$ cat config.mk
export PLATFORM = asap7
export DESIGN_NAME = spram_req_ctrl_flat
export DESIGN_NICKNAME = d
export VERILOG_FILES = /design/src/rtl/spram_req_ctrl_if.sv /design/src/rtl/spram_req_ctrl.sv /design/src/flat_wrapper.sv
export SDC_FILE = /design/constraint.sdc
export NUM_CORES = 1
export LEC_CHECK = 0
export ABC_AREA = 1
export BUFFER_PORTS_ARGS = -buffer_cell BUFx2_ASAP7_75t_R
export CORE_MARGIN = 2
export CORE_UTILIZATION = 50
export CORNER = BC
export CTS_CLUSTER_SIZE = 24
export DETAILED_ROUTE_END_ITERATION = 7
export PLACE_DENSITY_LB_ADDON = 0.3
export SYNTH_ARGS = -nofsm -noshare
export SYNTH_HDL_FRONTEND = slang
export SYNTH_SLANG_ARGS = --single-unit
$ cat constraint.sdc
# times in ps, capacitances in fF
create_clock -name clk -period 170 [get_ports clk]
set_input_delay 17 -clock clk [delete_from_list [all_inputs] [get_ports clk]]
set_output_delay 17 -clock clk [all_outputs]
set_load 3 [all_outputs]
$ cat src/rtl/spram_req_ctrl_if.sv
// Request/response channel and spram port bundle for spram_req_ctrl.
// slave  : controller side (accepts requests, drives the spram port).
// master : client side (issues requests, models the spram).
interface spram_req_ctrl_if #(
  parameter int ADDR_W = 8,
  parameter int DATA_W = 32
) ();
  logic              req_valid;
  logic              req_ready;
  logic              req_wr;
  logic [ADDR_W-1:0] req_addr;
  logic [DATA_W-1:0] req_wdata;
  logic              rsp_valid;
  logic              rsp_ready;
  logic [DATA_W-1:0] rsp_rdata;
  logic              rsp_err;
  logic [ADDR_W-1:0] mem_addr;
  logic              mem_me;
  logic              mem_wen;
  logic [DATA_W-1:0] mem_wdata;
  logic [DATA_W-1:0] mem_rdata;
  logic              busy;

  modport slave (
    input  req_valid, req_wr, req_addr, req_wdata, rsp_ready, mem_rdata,
    output req_ready, rsp_valid, rsp_rdata, rsp_err,
    output mem_addr, mem_me, mem_wen, mem_wdata, busy
  );

  modport master (
    output req_valid, req_wr, req_addr, req_wdata, rsp_ready, mem_rdata,
    input  req_ready, rsp_valid, rsp_rdata, rsp_err,
    input  mem_addr, mem_me, mem_wen, mem_wdata, busy
  );
endinterface

$ cat src/rtl/spram_req_ctrl.sv
// spram_req_ctrl: single-outstanding request controller in front of a
// single-port RAM. One response is returned per accepted request.
// Optional feature macro: SPRAM_WR_VERIFY_EN (read-back check after writes).
//
// state   | meaning
// --------+-------------------------------------------------------------
// S_IDLE  | ready for a request (req_ready high)
// S_ACCESS| one-cycle spram access with the captured request
// S_WAIT  | read in flight, counting down RD_LAT
// S_VRD   | read-back access to the just-written address (verify only)
// S_VWAIT | read-back in flight, counting down RD_LAT (verify only)
// S_RSP   | response presented, held until rsp_ready
module spram_req_ctrl #(
  parameter int ADDR_W = 8,
  parameter int DATA_W = 32,
  parameter int RD_LAT = 1
) (
  input  logic           clk,
  input  logic           reset,
  spram_req_ctrl_if.slave bus
);

  localparam int CNT_W = (RD_LAT < 1) ? 1 : $clog2(RD_LAT + 1);

  typedef enum logic [2:0] {
    S_IDLE   = 3'd0,
    S_ACCESS = 3'd1,
    S_WAIT   = 3'd2,
`ifdef SPRAM_WR_VERIFY_EN
    S_VRD    = 3'd4,
    S_VWAIT  = 3'd5,
`endif
    S_RSP    = 3'd3
  } state_t;

  state_t            r_state;
  state_t            w_state_nxt;
  logic              r_req_ready;
  logic              r_wr;
  logic [ADDR_W-1:0] r_addr;
  logic [DATA_W-1:0] r_wdata;
  logic [DATA_W-1:0] r_rsp_rdata;
  logic [CNT_W-1:0]  r_cnt;

  logic w_accept;
  logic w_mem_me;
  logic w_mem_wen;
  logic w_rsp_valid;
  logic w_cnt_load;
  logic w_cnt_dec;
  logic w_cap_rd;
`ifdef SPRAM_WR_VERIFY_EN
  logic r_rsp_err;
  logic w_cap_vfy;
`endif

  // State register; req_ready is registered so it stays low through reset
  // and only rises once the FSM is genuinely back in IDLE.
  always_ff @(posedge clk or negedge reset) begin
    if (!reset) begin
      r_state     <= S_IDLE;
      r_req_ready <= 1'b0;
    end else begin
      r_state     <= w_state_nxt;
      r_req_ready <= (w_state_nxt == S_IDLE);
    end
  end

  // Next-state and per-state control strobes.
  always_comb begin
    w_state_nxt = r_state;
    w_accept    = 1'b0;
    w_mem_me    = 1'b0;
    w_mem_wen   = 1'b0;
    w_rsp_valid = 1'b0;
    w_cnt_load  = 1'b0;
    w_cnt_dec   = 1'b0;
    w_cap_rd    = 1'b0;
`ifdef SPRAM_WR_VERIFY_EN
    w_cap_vfy   = 1'b0;
`endif
    case (r_state)
      S_IDLE: begin
        if (bus.req_valid && r_req_ready) begin
          w_accept    = 1'b1;
          w_state_nxt = S_ACCESS;
        end
      end
      S_ACCESS: begin
        w_mem_me  = 1'b1;
        w_mem_wen = r_wr;
        if (r_wr) begin
`ifdef SPRAM_WR_VERIFY_EN
          w_state_nxt = S_VRD;
`else
          w_state_nxt = S_RSP;
`endif
        end else begin
          w_cnt_load  = 1'b1;
          w_state_nxt = S_WAIT;
        end
      end
      S_WAIT: begin
        w_cnt_dec = 1'b1;
        if (r_cnt == CNT_W'(1)) begin
          w_cap_rd    = 1'b1;
          w_state_nxt = S_RSP;
        end
      end
`ifdef SPRAM_WR_VERIFY_EN
      S_VRD: begin
        w_mem_me    = 1'b1;
        w_cnt_load  = 1'b1;
        w_state_nxt = S_VWAIT;
      end
      S_VWAIT: begin
        w_cnt_dec = 1'b1;
        if (r_cnt == CNT_W'(1)) begin
          w_cap_vfy   = 1'b1;
          w_state_nxt = S_RSP;
        end
      end
`endif
      S_RSP: begin
        w_rsp_valid = 1'b1;
        if (bus.rsp_ready) begin
          w_state_nxt = S_IDLE;
        end
      end
      default: begin
        w_state_nxt = S_IDLE;
      end
    endcase
  end

  // Request capture, latency down-counter and response data registers.
  // Response regs are cleared on accept so a plain write answers with 0.
  always_ff @(posedge clk or negedge reset) begin
    if (!reset) begin
      r_wr        <= 1'b0;
      r_addr      <= '0;
      r_wdata     <= '0;
      r_rsp_rdata <= '0;
      r_cnt       <= '0;
`ifdef SPRAM_WR_VERIFY_EN
      r_rsp_err   <= 1'b0;
`endif
    end else begin
      if (w_accept) begin
        r_wr        <= bus.req_wr;
        r_addr      <= bus.req_addr;
        r_wdata     <= bus.req_wdata;
        r_rsp_rdata <= '0;
`ifdef SPRAM_WR_VERIFY_EN
        r_rsp_err   <= 1'b0;
`endif
      end
      if (w_cnt_load) begin
        r_cnt <= CNT_W'(RD_LAT);
      end else if (w_cnt_dec && (r_cnt != '0)) begin
        r_cnt <= r_cnt - CNT_W'(1);
      end
      if (w_cap_rd) begin
        r_rsp_rdata <= bus.mem_rdata;
      end
`ifdef SPRAM_WR_VERIFY_EN
      if (w_cap_vfy) begin
        r_rsp_rdata <= bus.mem_rdata;
        r_rsp_err   <= (bus.mem_rdata != r_wdata);
      end
`endif
    end
  end

  assign bus.req_ready = r_req_ready;
  assign bus.rsp_valid = w_rsp_valid;
  assign bus.rsp_rdata = r_rsp_rdata;
`ifdef SPRAM_WR_VERIFY_EN
  assign bus.rsp_err   = r_rsp_err;
`else
  assign bus.rsp_err   = 1'b0;
`endif
  assign bus.mem_addr  = r_addr;
  assign bus.mem_me    = w_mem_me;
  assign bus.mem_wen   = w_mem_wen;
  assign bus.mem_wdata = r_wdata;
  assign bus.busy      = (r_state != S_IDLE);

endmodule

$ cat src/flat_wrapper.sv
// flat-port wrapper written by rule: the top's interface ports become plain ports
module spram_req_ctrl_flat 
#(
  parameter int ADDR_W = 8,
  parameter int DATA_W = 32,
  parameter int RD_LAT = 1
)
  (clk, reset, bus_req_valid, bus_req_wr, bus_req_addr, bus_req_wdata, bus_rsp_ready, bus_mem_rdata, bus_req_ready, bus_rsp_valid, bus_rsp_rdata, bus_rsp_err, bus_mem_addr, bus_mem_me, bus_mem_wen, bus_mem_wdata, bus_busy);
  spram_req_ctrl_if #(.ADDR_W(ADDR_W), .DATA_W(DATA_W)) bus_i ();
  input  logic clk;
  input  logic reset;
  input wire logic [$bits(bus_i.req_valid)-1:0] bus_req_valid;
  input wire logic [$bits(bus_i.req_wr)-1:0] bus_req_wr;
  input wire logic [$bits(bus_i.req_addr)-1:0] bus_req_addr;
  input wire logic [$bits(bus_i.req_wdata)-1:0] bus_req_wdata;
  input wire logic [$bits(bus_i.rsp_ready)-1:0] bus_rsp_ready;
  input wire logic [$bits(bus_i.mem_rdata)-1:0] bus_mem_rdata;
  output wire logic [$bits(bus_i.req_ready)-1:0] bus_req_ready;
  output wire logic [$bits(bus_i.rsp_valid)-1:0] bus_rsp_valid;
  output wire logic [$bits(bus_i.rsp_rdata)-1:0] bus_rsp_rdata;
  output wire logic [$bits(bus_i.rsp_err)-1:0] bus_rsp_err;
  output wire logic [$bits(bus_i.mem_addr)-1:0] bus_mem_addr;
  output wire logic [$bits(bus_i.mem_me)-1:0] bus_mem_me;
  output wire logic [$bits(bus_i.mem_wen)-1:0] bus_mem_wen;
  output wire logic [$bits(bus_i.mem_wdata)-1:0] bus_mem_wdata;
  output wire logic [$bits(bus_i.busy)-1:0] bus_busy;
  assign bus_i.req_valid = bus_req_valid;
  assign bus_i.req_wr = bus_req_wr;
  assign bus_i.req_addr = bus_req_addr;
  assign bus_i.req_wdata = bus_req_wdata;
  assign bus_i.rsp_ready = bus_rsp_ready;
  assign bus_i.mem_rdata = bus_mem_rdata;
  assign bus_req_ready = bus_i.req_ready;
  assign bus_rsp_valid = bus_i.rsp_valid;
  assign bus_rsp_rdata = bus_i.rsp_rdata;
  assign bus_rsp_err = bus_i.rsp_err;
  assign bus_mem_addr = bus_i.mem_addr;
  assign bus_mem_me = bus_i.mem_me;
  assign bus_mem_wen = bus_i.mem_wen;
  assign bus_mem_wdata = bus_i.mem_wdata;
  assign bus_busy = bus_i.busy;
  spram_req_ctrl #(.ADDR_W(ADDR_W), .DATA_W(DATA_W), .RD_LAT(RD_LAT)) u_core (.clk(clk), .reset(reset), .bus(bus_i));
endmodule
== Yosys cells after proc, flatten, opt, wreduce, memory -nomap -nowiden ==
Index checks and enable logic that the tools add are counted.
W data, S select, Z words.

* Bits in registers: 78
* Input port bits: 77

* Add/sub/neg operators: 1
* Eq/ne operators: 3
* Mux-type cells: 19
* Reductions and logical operators: 7

{| class="wikitable"
|+ Operator list
! kind !! number
|-
| $mux W32 || 2
|-
| $mux W1 || 13
|-
| $pmux W3 S4 || 1
|-
| $mux W3 || 3
|-
| $eq A3 B2 Y1 const B || 2
|-
| $logic_not A3 Y1 || 2
|-
| $reduce_bool A2 Y1 || 2
|-
| $eq A3 B1 Y1 const B || 1
|-
| $reduce_bool A3 Y1 || 1
|-
| $logic_and A1 B1 Y1 || 2
|-
| $sub A1 B1 Y1 const B || 1
|}

== Longest topological paths before layout ==
* Depth in word-level cells: 5
* Gate-level depth with buffers: 7
* Depth with buffers taken out: 5

== Worst setup path before layout ==
Ideal clock, no wire load.

* Path type: register to register
* Start point: register u_core.r_state[1]
* End point: register u_core.r_addr[0] (netlist: u_core.bus.mem_addr[0])
* Setup time: 15.1 ps
* Arrival time: 146.4 ps
* Required time: 154.9 ps
* Slack: 8.5 ps
* Stages on the path, launching flop included: 7
* Cells stage by stage: DFFASRHQNx1 AND2x4 NAND2x2 BUFx6f BUFx12f NOR2x1 AOI21x1

* Longest elaborated chain between the ends: 2

{| class="wikitable"
|+ RTL lines
! item !! RTL line !! RTL
|-
| start, declared || spram_req_ctrl.sv:36 || <nowiki>state_t r_state;</nowiki>
|-
| start signal, assigned || spram_req_ctrl.sv:64 || <nowiki>r_state <= w_state_nxt;</nowiki>
|-
| $logic_not A3 Y1 || spram_req_ctrl.sv:82 || <nowiki>case (r_state)</nowiki>
|-
| $mux W1 || spram_req_ctrl.sv:82 ||
|-
| end signal, assigned || spram_req_ctrl.sv:151 || <nowiki>r_addr <= bus.req_addr;</nowiki>
|-
| end, declared || spram_req_ctrl.sv:40 || <nowiki>logic [ADDR_W-1:0] r_addr;</nowiki>
|}

Every way passes these cells.
A chain may end at the register's enable or synchronous reset.

== Worst setup path after layout ==
* Start point: register u_core.r_state[1]
* End point: register u_core.r_rsp_rdata[18] (netlist: u_core.bus.rsp_rdata[18])

* Longest elaborated chain between the ends: 3

{| class="wikitable"
|+ RTL lines
! item !! RTL line !! RTL
|-
| $eq A3 B2 Y1 or $logic_not A3 Y1 (tied branches) || spram_req_ctrl.sv:82 ||
|-
| $mux W1 || spram_req_ctrl.sv:82 ||
|-
| $mux W32 or $reduce_bool A2 Y1 (tied branches) || - ||
|-
| end signal, assigned || spram_req_ctrl.sv:164 || <nowiki>r_rsp_rdata <= bus.mem_rdata;</nowiki>
|-
| end, declared || spram_req_ctrl.sv:42 || <nowiki>logic [DATA_W-1:0] r_rsp_rdata;</nowiki>
|}

Several ways; a longest one is shown, not always the timed one.

==> impl.org <==
** Critical path
- Buffers & Inverters on Critical Path :: 3
- Walking the worst path, the cells encountered are BUFx3 > AND2x4 > NAND2x2 > BUFx3 > NAND2x2 > BUFx6f > OAI21x1.
- Start-to-end type of the worst setup path :: reg -> reg
- The worst setup path is captured at a flop.
- Setup slack on the worst flop-to-flop path :: -5 ps
- Startpoint kind of the worst setup timing path :: flop
- Endpoint of the worst-slack reg-to-reg timing path :: u_core.bus.rsp_rdata[18]
- R2R cell count :: 7
- STA puts the critical path data required time at between 200 and 250 ps.
- Of all nets on the critical path, the largest fanout is 14.
- Largest delay share family, worst path :: buffers and inverters
- For this run, the slowest stage of the critical path takes 47 ps.
- Origin of the critical flop-to-flop path :: u_core.r_state[1]
- The largest individual stage delay along the critical path comes from the cell DFFASRHQNx1.
- STA puts the critical path data arrival time at approximately 210 ps.

** STA
- Skew final :: around 4 ps
- The final critical path takes up 103.2% of the cycle.
- Across all hold checks on the routed design, the worst slack comes to roughly 1.4 ps.
- The hold violation total from the final report came to 0.
- Final critical-path required period :: 175.5 ps
- The number of max-slew violations in the final report was 0.
- Based on the critical path, the design can be clocked at up to 5.698 GHz.
- Crit path setup slack, layout :: -5.496 ps
- RSZ-0062 raised after global routing :: yes
- Worst-margin pin slew :: ~84 ps
- In this run the tightest slew margin relative to its limit is between 70% and 80%.
- Count of final setup violators :: 33

** Placed design
- After legalization and detailed placement, the total HPWL measured between 900 and 1000 µm.
- The number of placed instances, taps included, is roughly 640.
- Routability-driven placement finished with a final weighted congestion of ~0.55.
- During placement, the flow inserted port buffers numbering 153.
- Worst slack after detailed placement :: 6.717 ps

** Route
- Wire length on M3 :: a little under 700 µm
- The routed layout has 4,427 vias.
- Detailed-routing iteration count for the pre-antenna-repair pass :: 4
- Number of DRC markers in iteration 0 :: 84
- M2 WL :: ~410 µm
- Avg Vias per Cell :: about 5.5
- DRC viols :: 0
- The detail route stage leaves a number of antenna-violating nets equal to 0.
- Average wire per cell in the routed design :: between 1.5 and 2 µm
- M4 wirelength from detailed routing :: about 180 µm
- Total wire length after detailed routing :: between 1000 and 1500 µm

** Layout
- Commonest non-fill, non-tap cell in the layout :: BUFx2
- Cells with a size suffix above 1 make up around half of the layout.
- The top cell types in the final layout, fill and taps aside, are BUFx2 (311), INVx1 (78), DFFASRHQNx1 (77), TIEHIx1 (77), AOI21x1 (41).
- Measured on the finished design, the core utilization comes to about four fifths.
- Area Growth Syn to Fin :: 59.21%
- Layout Nets :: between 800 and 900
- 0 antenna diodes ended up in the layout.
- Number of fill cells :: 409
- The finished layout holds between 800 and 900 standard cells, fillers aside.

** Die
- Number of top-level pins :: roughly 160
- Once the floorplan was initialized, standard cells occupied approximately half of the core.
- The floorplan step defined a core boundary enclosing approximately 100 µm².
- The die is 14.19 µm wide.
- Std-Cell Rows :: 37
- Die area :: a little over 200 µm²
- Measured along the y axis, the die boundary spans approximately 14 µm.

** Clock network
- After clock tree synthesis, the clock-pin slew on the worst setup and hold paths is about 25 ps.
- Counting every sink on the clock net gives between 70 and 80.
- Cell chosen for the clock root :: BUFx2
- CTS Buffer Depth :: 2
- The clock reaches the later pin of the worst-skew pair after 47 ps.
- TritonCTS Buffers :: 9
- TritonCTS built the clock tree.
- H-Tree Level Count :: 3

** Synth
- Synthesized area per cell :: 0.1532 µm²
- After synthesis, the netlist uses 19 different library cells.
- In this run the cell area of the synthesized design comes to between 50 and 60 µm².
- For this run, the number of Yosys warnings is 1.
- After synthesis the netlist holds a flip-flop and latch count of 77.
- Synthesis produced a netlist whose cell count is 339.
- Cell accounting for the most synthesized area :: DFFASRHQNx1
- Biggest area contributors in the synthesized netlist :: DFFASRHQNx1 (56%), AOI21x1 (9.2%), OAI21x1 (7.4%)
- For this run, the register share of the synthesized area comes to between 50% and 60%.
- Of the post-synthesis cell area, the dominant cell type holds roughly 56%.

** GRT
- Largest net degree at the start of global routing :: 55
- The total overflow left after global routing is 0.
- The first global-routing pass estimated approximately 2100 µm of wire.
- Vias in the first global route :: around 4,300
- GRT Overall Usage :: under 10%

** Power and ir drop
- Summed over all cells, the static leakage comes to 40.75 nW.
- Comb power frac :: 49.6%
- VDD sags by at most roughly 17 mV.
- Relative contribution of the clock network to total power :: 11.1%
- Cell internal pwr :: 1.956 mW
- In this run switching power makes up about two fifths of total power.
- In this run the power spent charging and discharging nets is between 1 and 1.5 mW.
- Power per cell area :: ~41,000 mW/mm²
- Power share of the sequential group :: about 39%

** Outcome
- Violated checks :: setup timing
- Result of the run :: finished, violations left

** Min path
- The path with the worst hold slack has its endpoint at u_core.r_state[1].
- The startpoint identified for the worst hold timing path is bus_rsp_ready.
- Hold path cells :: 5
- Worst Hold Class :: in -> reg

** Run
- Maximum Capacitance Violations :: 0
[what timing repair did]
item | CTS | global route
pin swaps | 2 | 5
setup buffers | 3 | 6
setup endpoints to repair | 3 | 44
resized for setup | 10 | 25
hold buffers | 131 | 20
endpoints found under the hold margin | 98 | 11
cloned | 0 | 1
[layer usage]
metal	vias to the layer above	track usage (%)	part of all wire, %
M7	-	0	0
M6	0	0	0
M5	0	4.594	8.8
M4	107	3.931	13
M3	334	17.07	49
M2	2281	15.11	30
M1	1705	-	-
[cells by family (layout without fill, tap and decap cells)]
family	count (synthesis)	in the layout	share of synthesized area (%)
buffers and inverters	99	420	11.51
and+or+nand+nor	86	86	15.24
DFF	77	77	56.20
AOI/OAI and AO/OA	75	75	16.87
other	2	78	0.1684
[cells in the mapped netlist, drive strengths merged]
cell type and n:
TIEHI 1, NAND2 38, BUF 16, OAI21 33, DFFASRHQN 77, NAND3 2, AND2 1, TIELO 1
NOR3 1, OR2 1, AO22 1, INV 83, NOR2 43, AOI21 41
[worst register-to-register path: cells and delay by family, from the launching register on]
family	cells	stage delay, ps
buffers and inverters	3	56
AOI/OAI and AO/OA	1	19
and+or+nand+nor	3	40
DFF	1	47
[flip-flops by register name, summed over array words and instances (netlist names)]
register              flops
u_core.bus.mem_addr       8
u_core.bus.mem_wdata     32
u_core.bus.req_ready      1
u_core.bus.rsp_rdata     32
u_core.r_cnt              1
u_core.r_state            2
u_core.r_wr               1
[cell type report]
cell class                      count  area, µm²  area share [%]
Sequential cell                    77      29.19           35.30
Timing Repair Buffer              323      25.17           30.44
Multi-Input combinational cell    161      17.74           21.46
Inverter                           83      3.732           4.514
Tie cell                           78      3.412           4.126
Tap cell                           74      2.158           2.610
Clock buffer                       13      1.210           1.464
Clock inverter                      1    0.07290         0.08817
[how the worst max path moves through the flow]
stage,start,endpoint,slack (ps),cells after the start
2_1_floorplan,u_core.r_state[1],u_core.bus.mem_addr[0],9,6
3_3_place_gp,u_core.r_state[1],u_core.bus.mem_wdata[23],10,5
3_5_place_dp,u_core.r_state[1],u_core.bus.mem_wdata[25],7,5
4_1_cts,u_core.r_state[0],bus_mem_wen,-3,5
5_1_grt,u_core.r_state[1],u_core.bus.mem_wdata[14],-11,7
6_report,u_core.r_state[1],u_core.bus.rsp_rdata[18],-5,7
[power by group through the flow]
stage | Combinational [mW] | Sequential (mW) | Clock [mW]
floorplan | 1.01 | 1.32 | 0
global placement | 1.44 | 1.34 | 0
detailed placement | 1.46 | 1.34 | 0
CTS | 1.58 | 1.32 | 0.378
global route | 1.75 | 1.34 | 0.397
finish | 1.67 | 1.32 | 0.373
[through the flow]
| step | instance area, µm² | setup TNS [ps] | total power [mW] |
|---|---|---|---|
| 2_1_floorplan | 55.26 | 0 | 2.337 |
| 6_report | 82.68 | -71.88 | 3.358 |
| 4_1_cts | 79.26 | -2.819 | 3.272 |
| 5_1_grt | 82.68 | -429.4 | 3.487 |
| 3_5_place_dp | 67.77 | 0 | 2.801 |
| 3_3_place_gp | 67.77 | 0 | 2.777 |
Power figures use the tool's default switching activity.
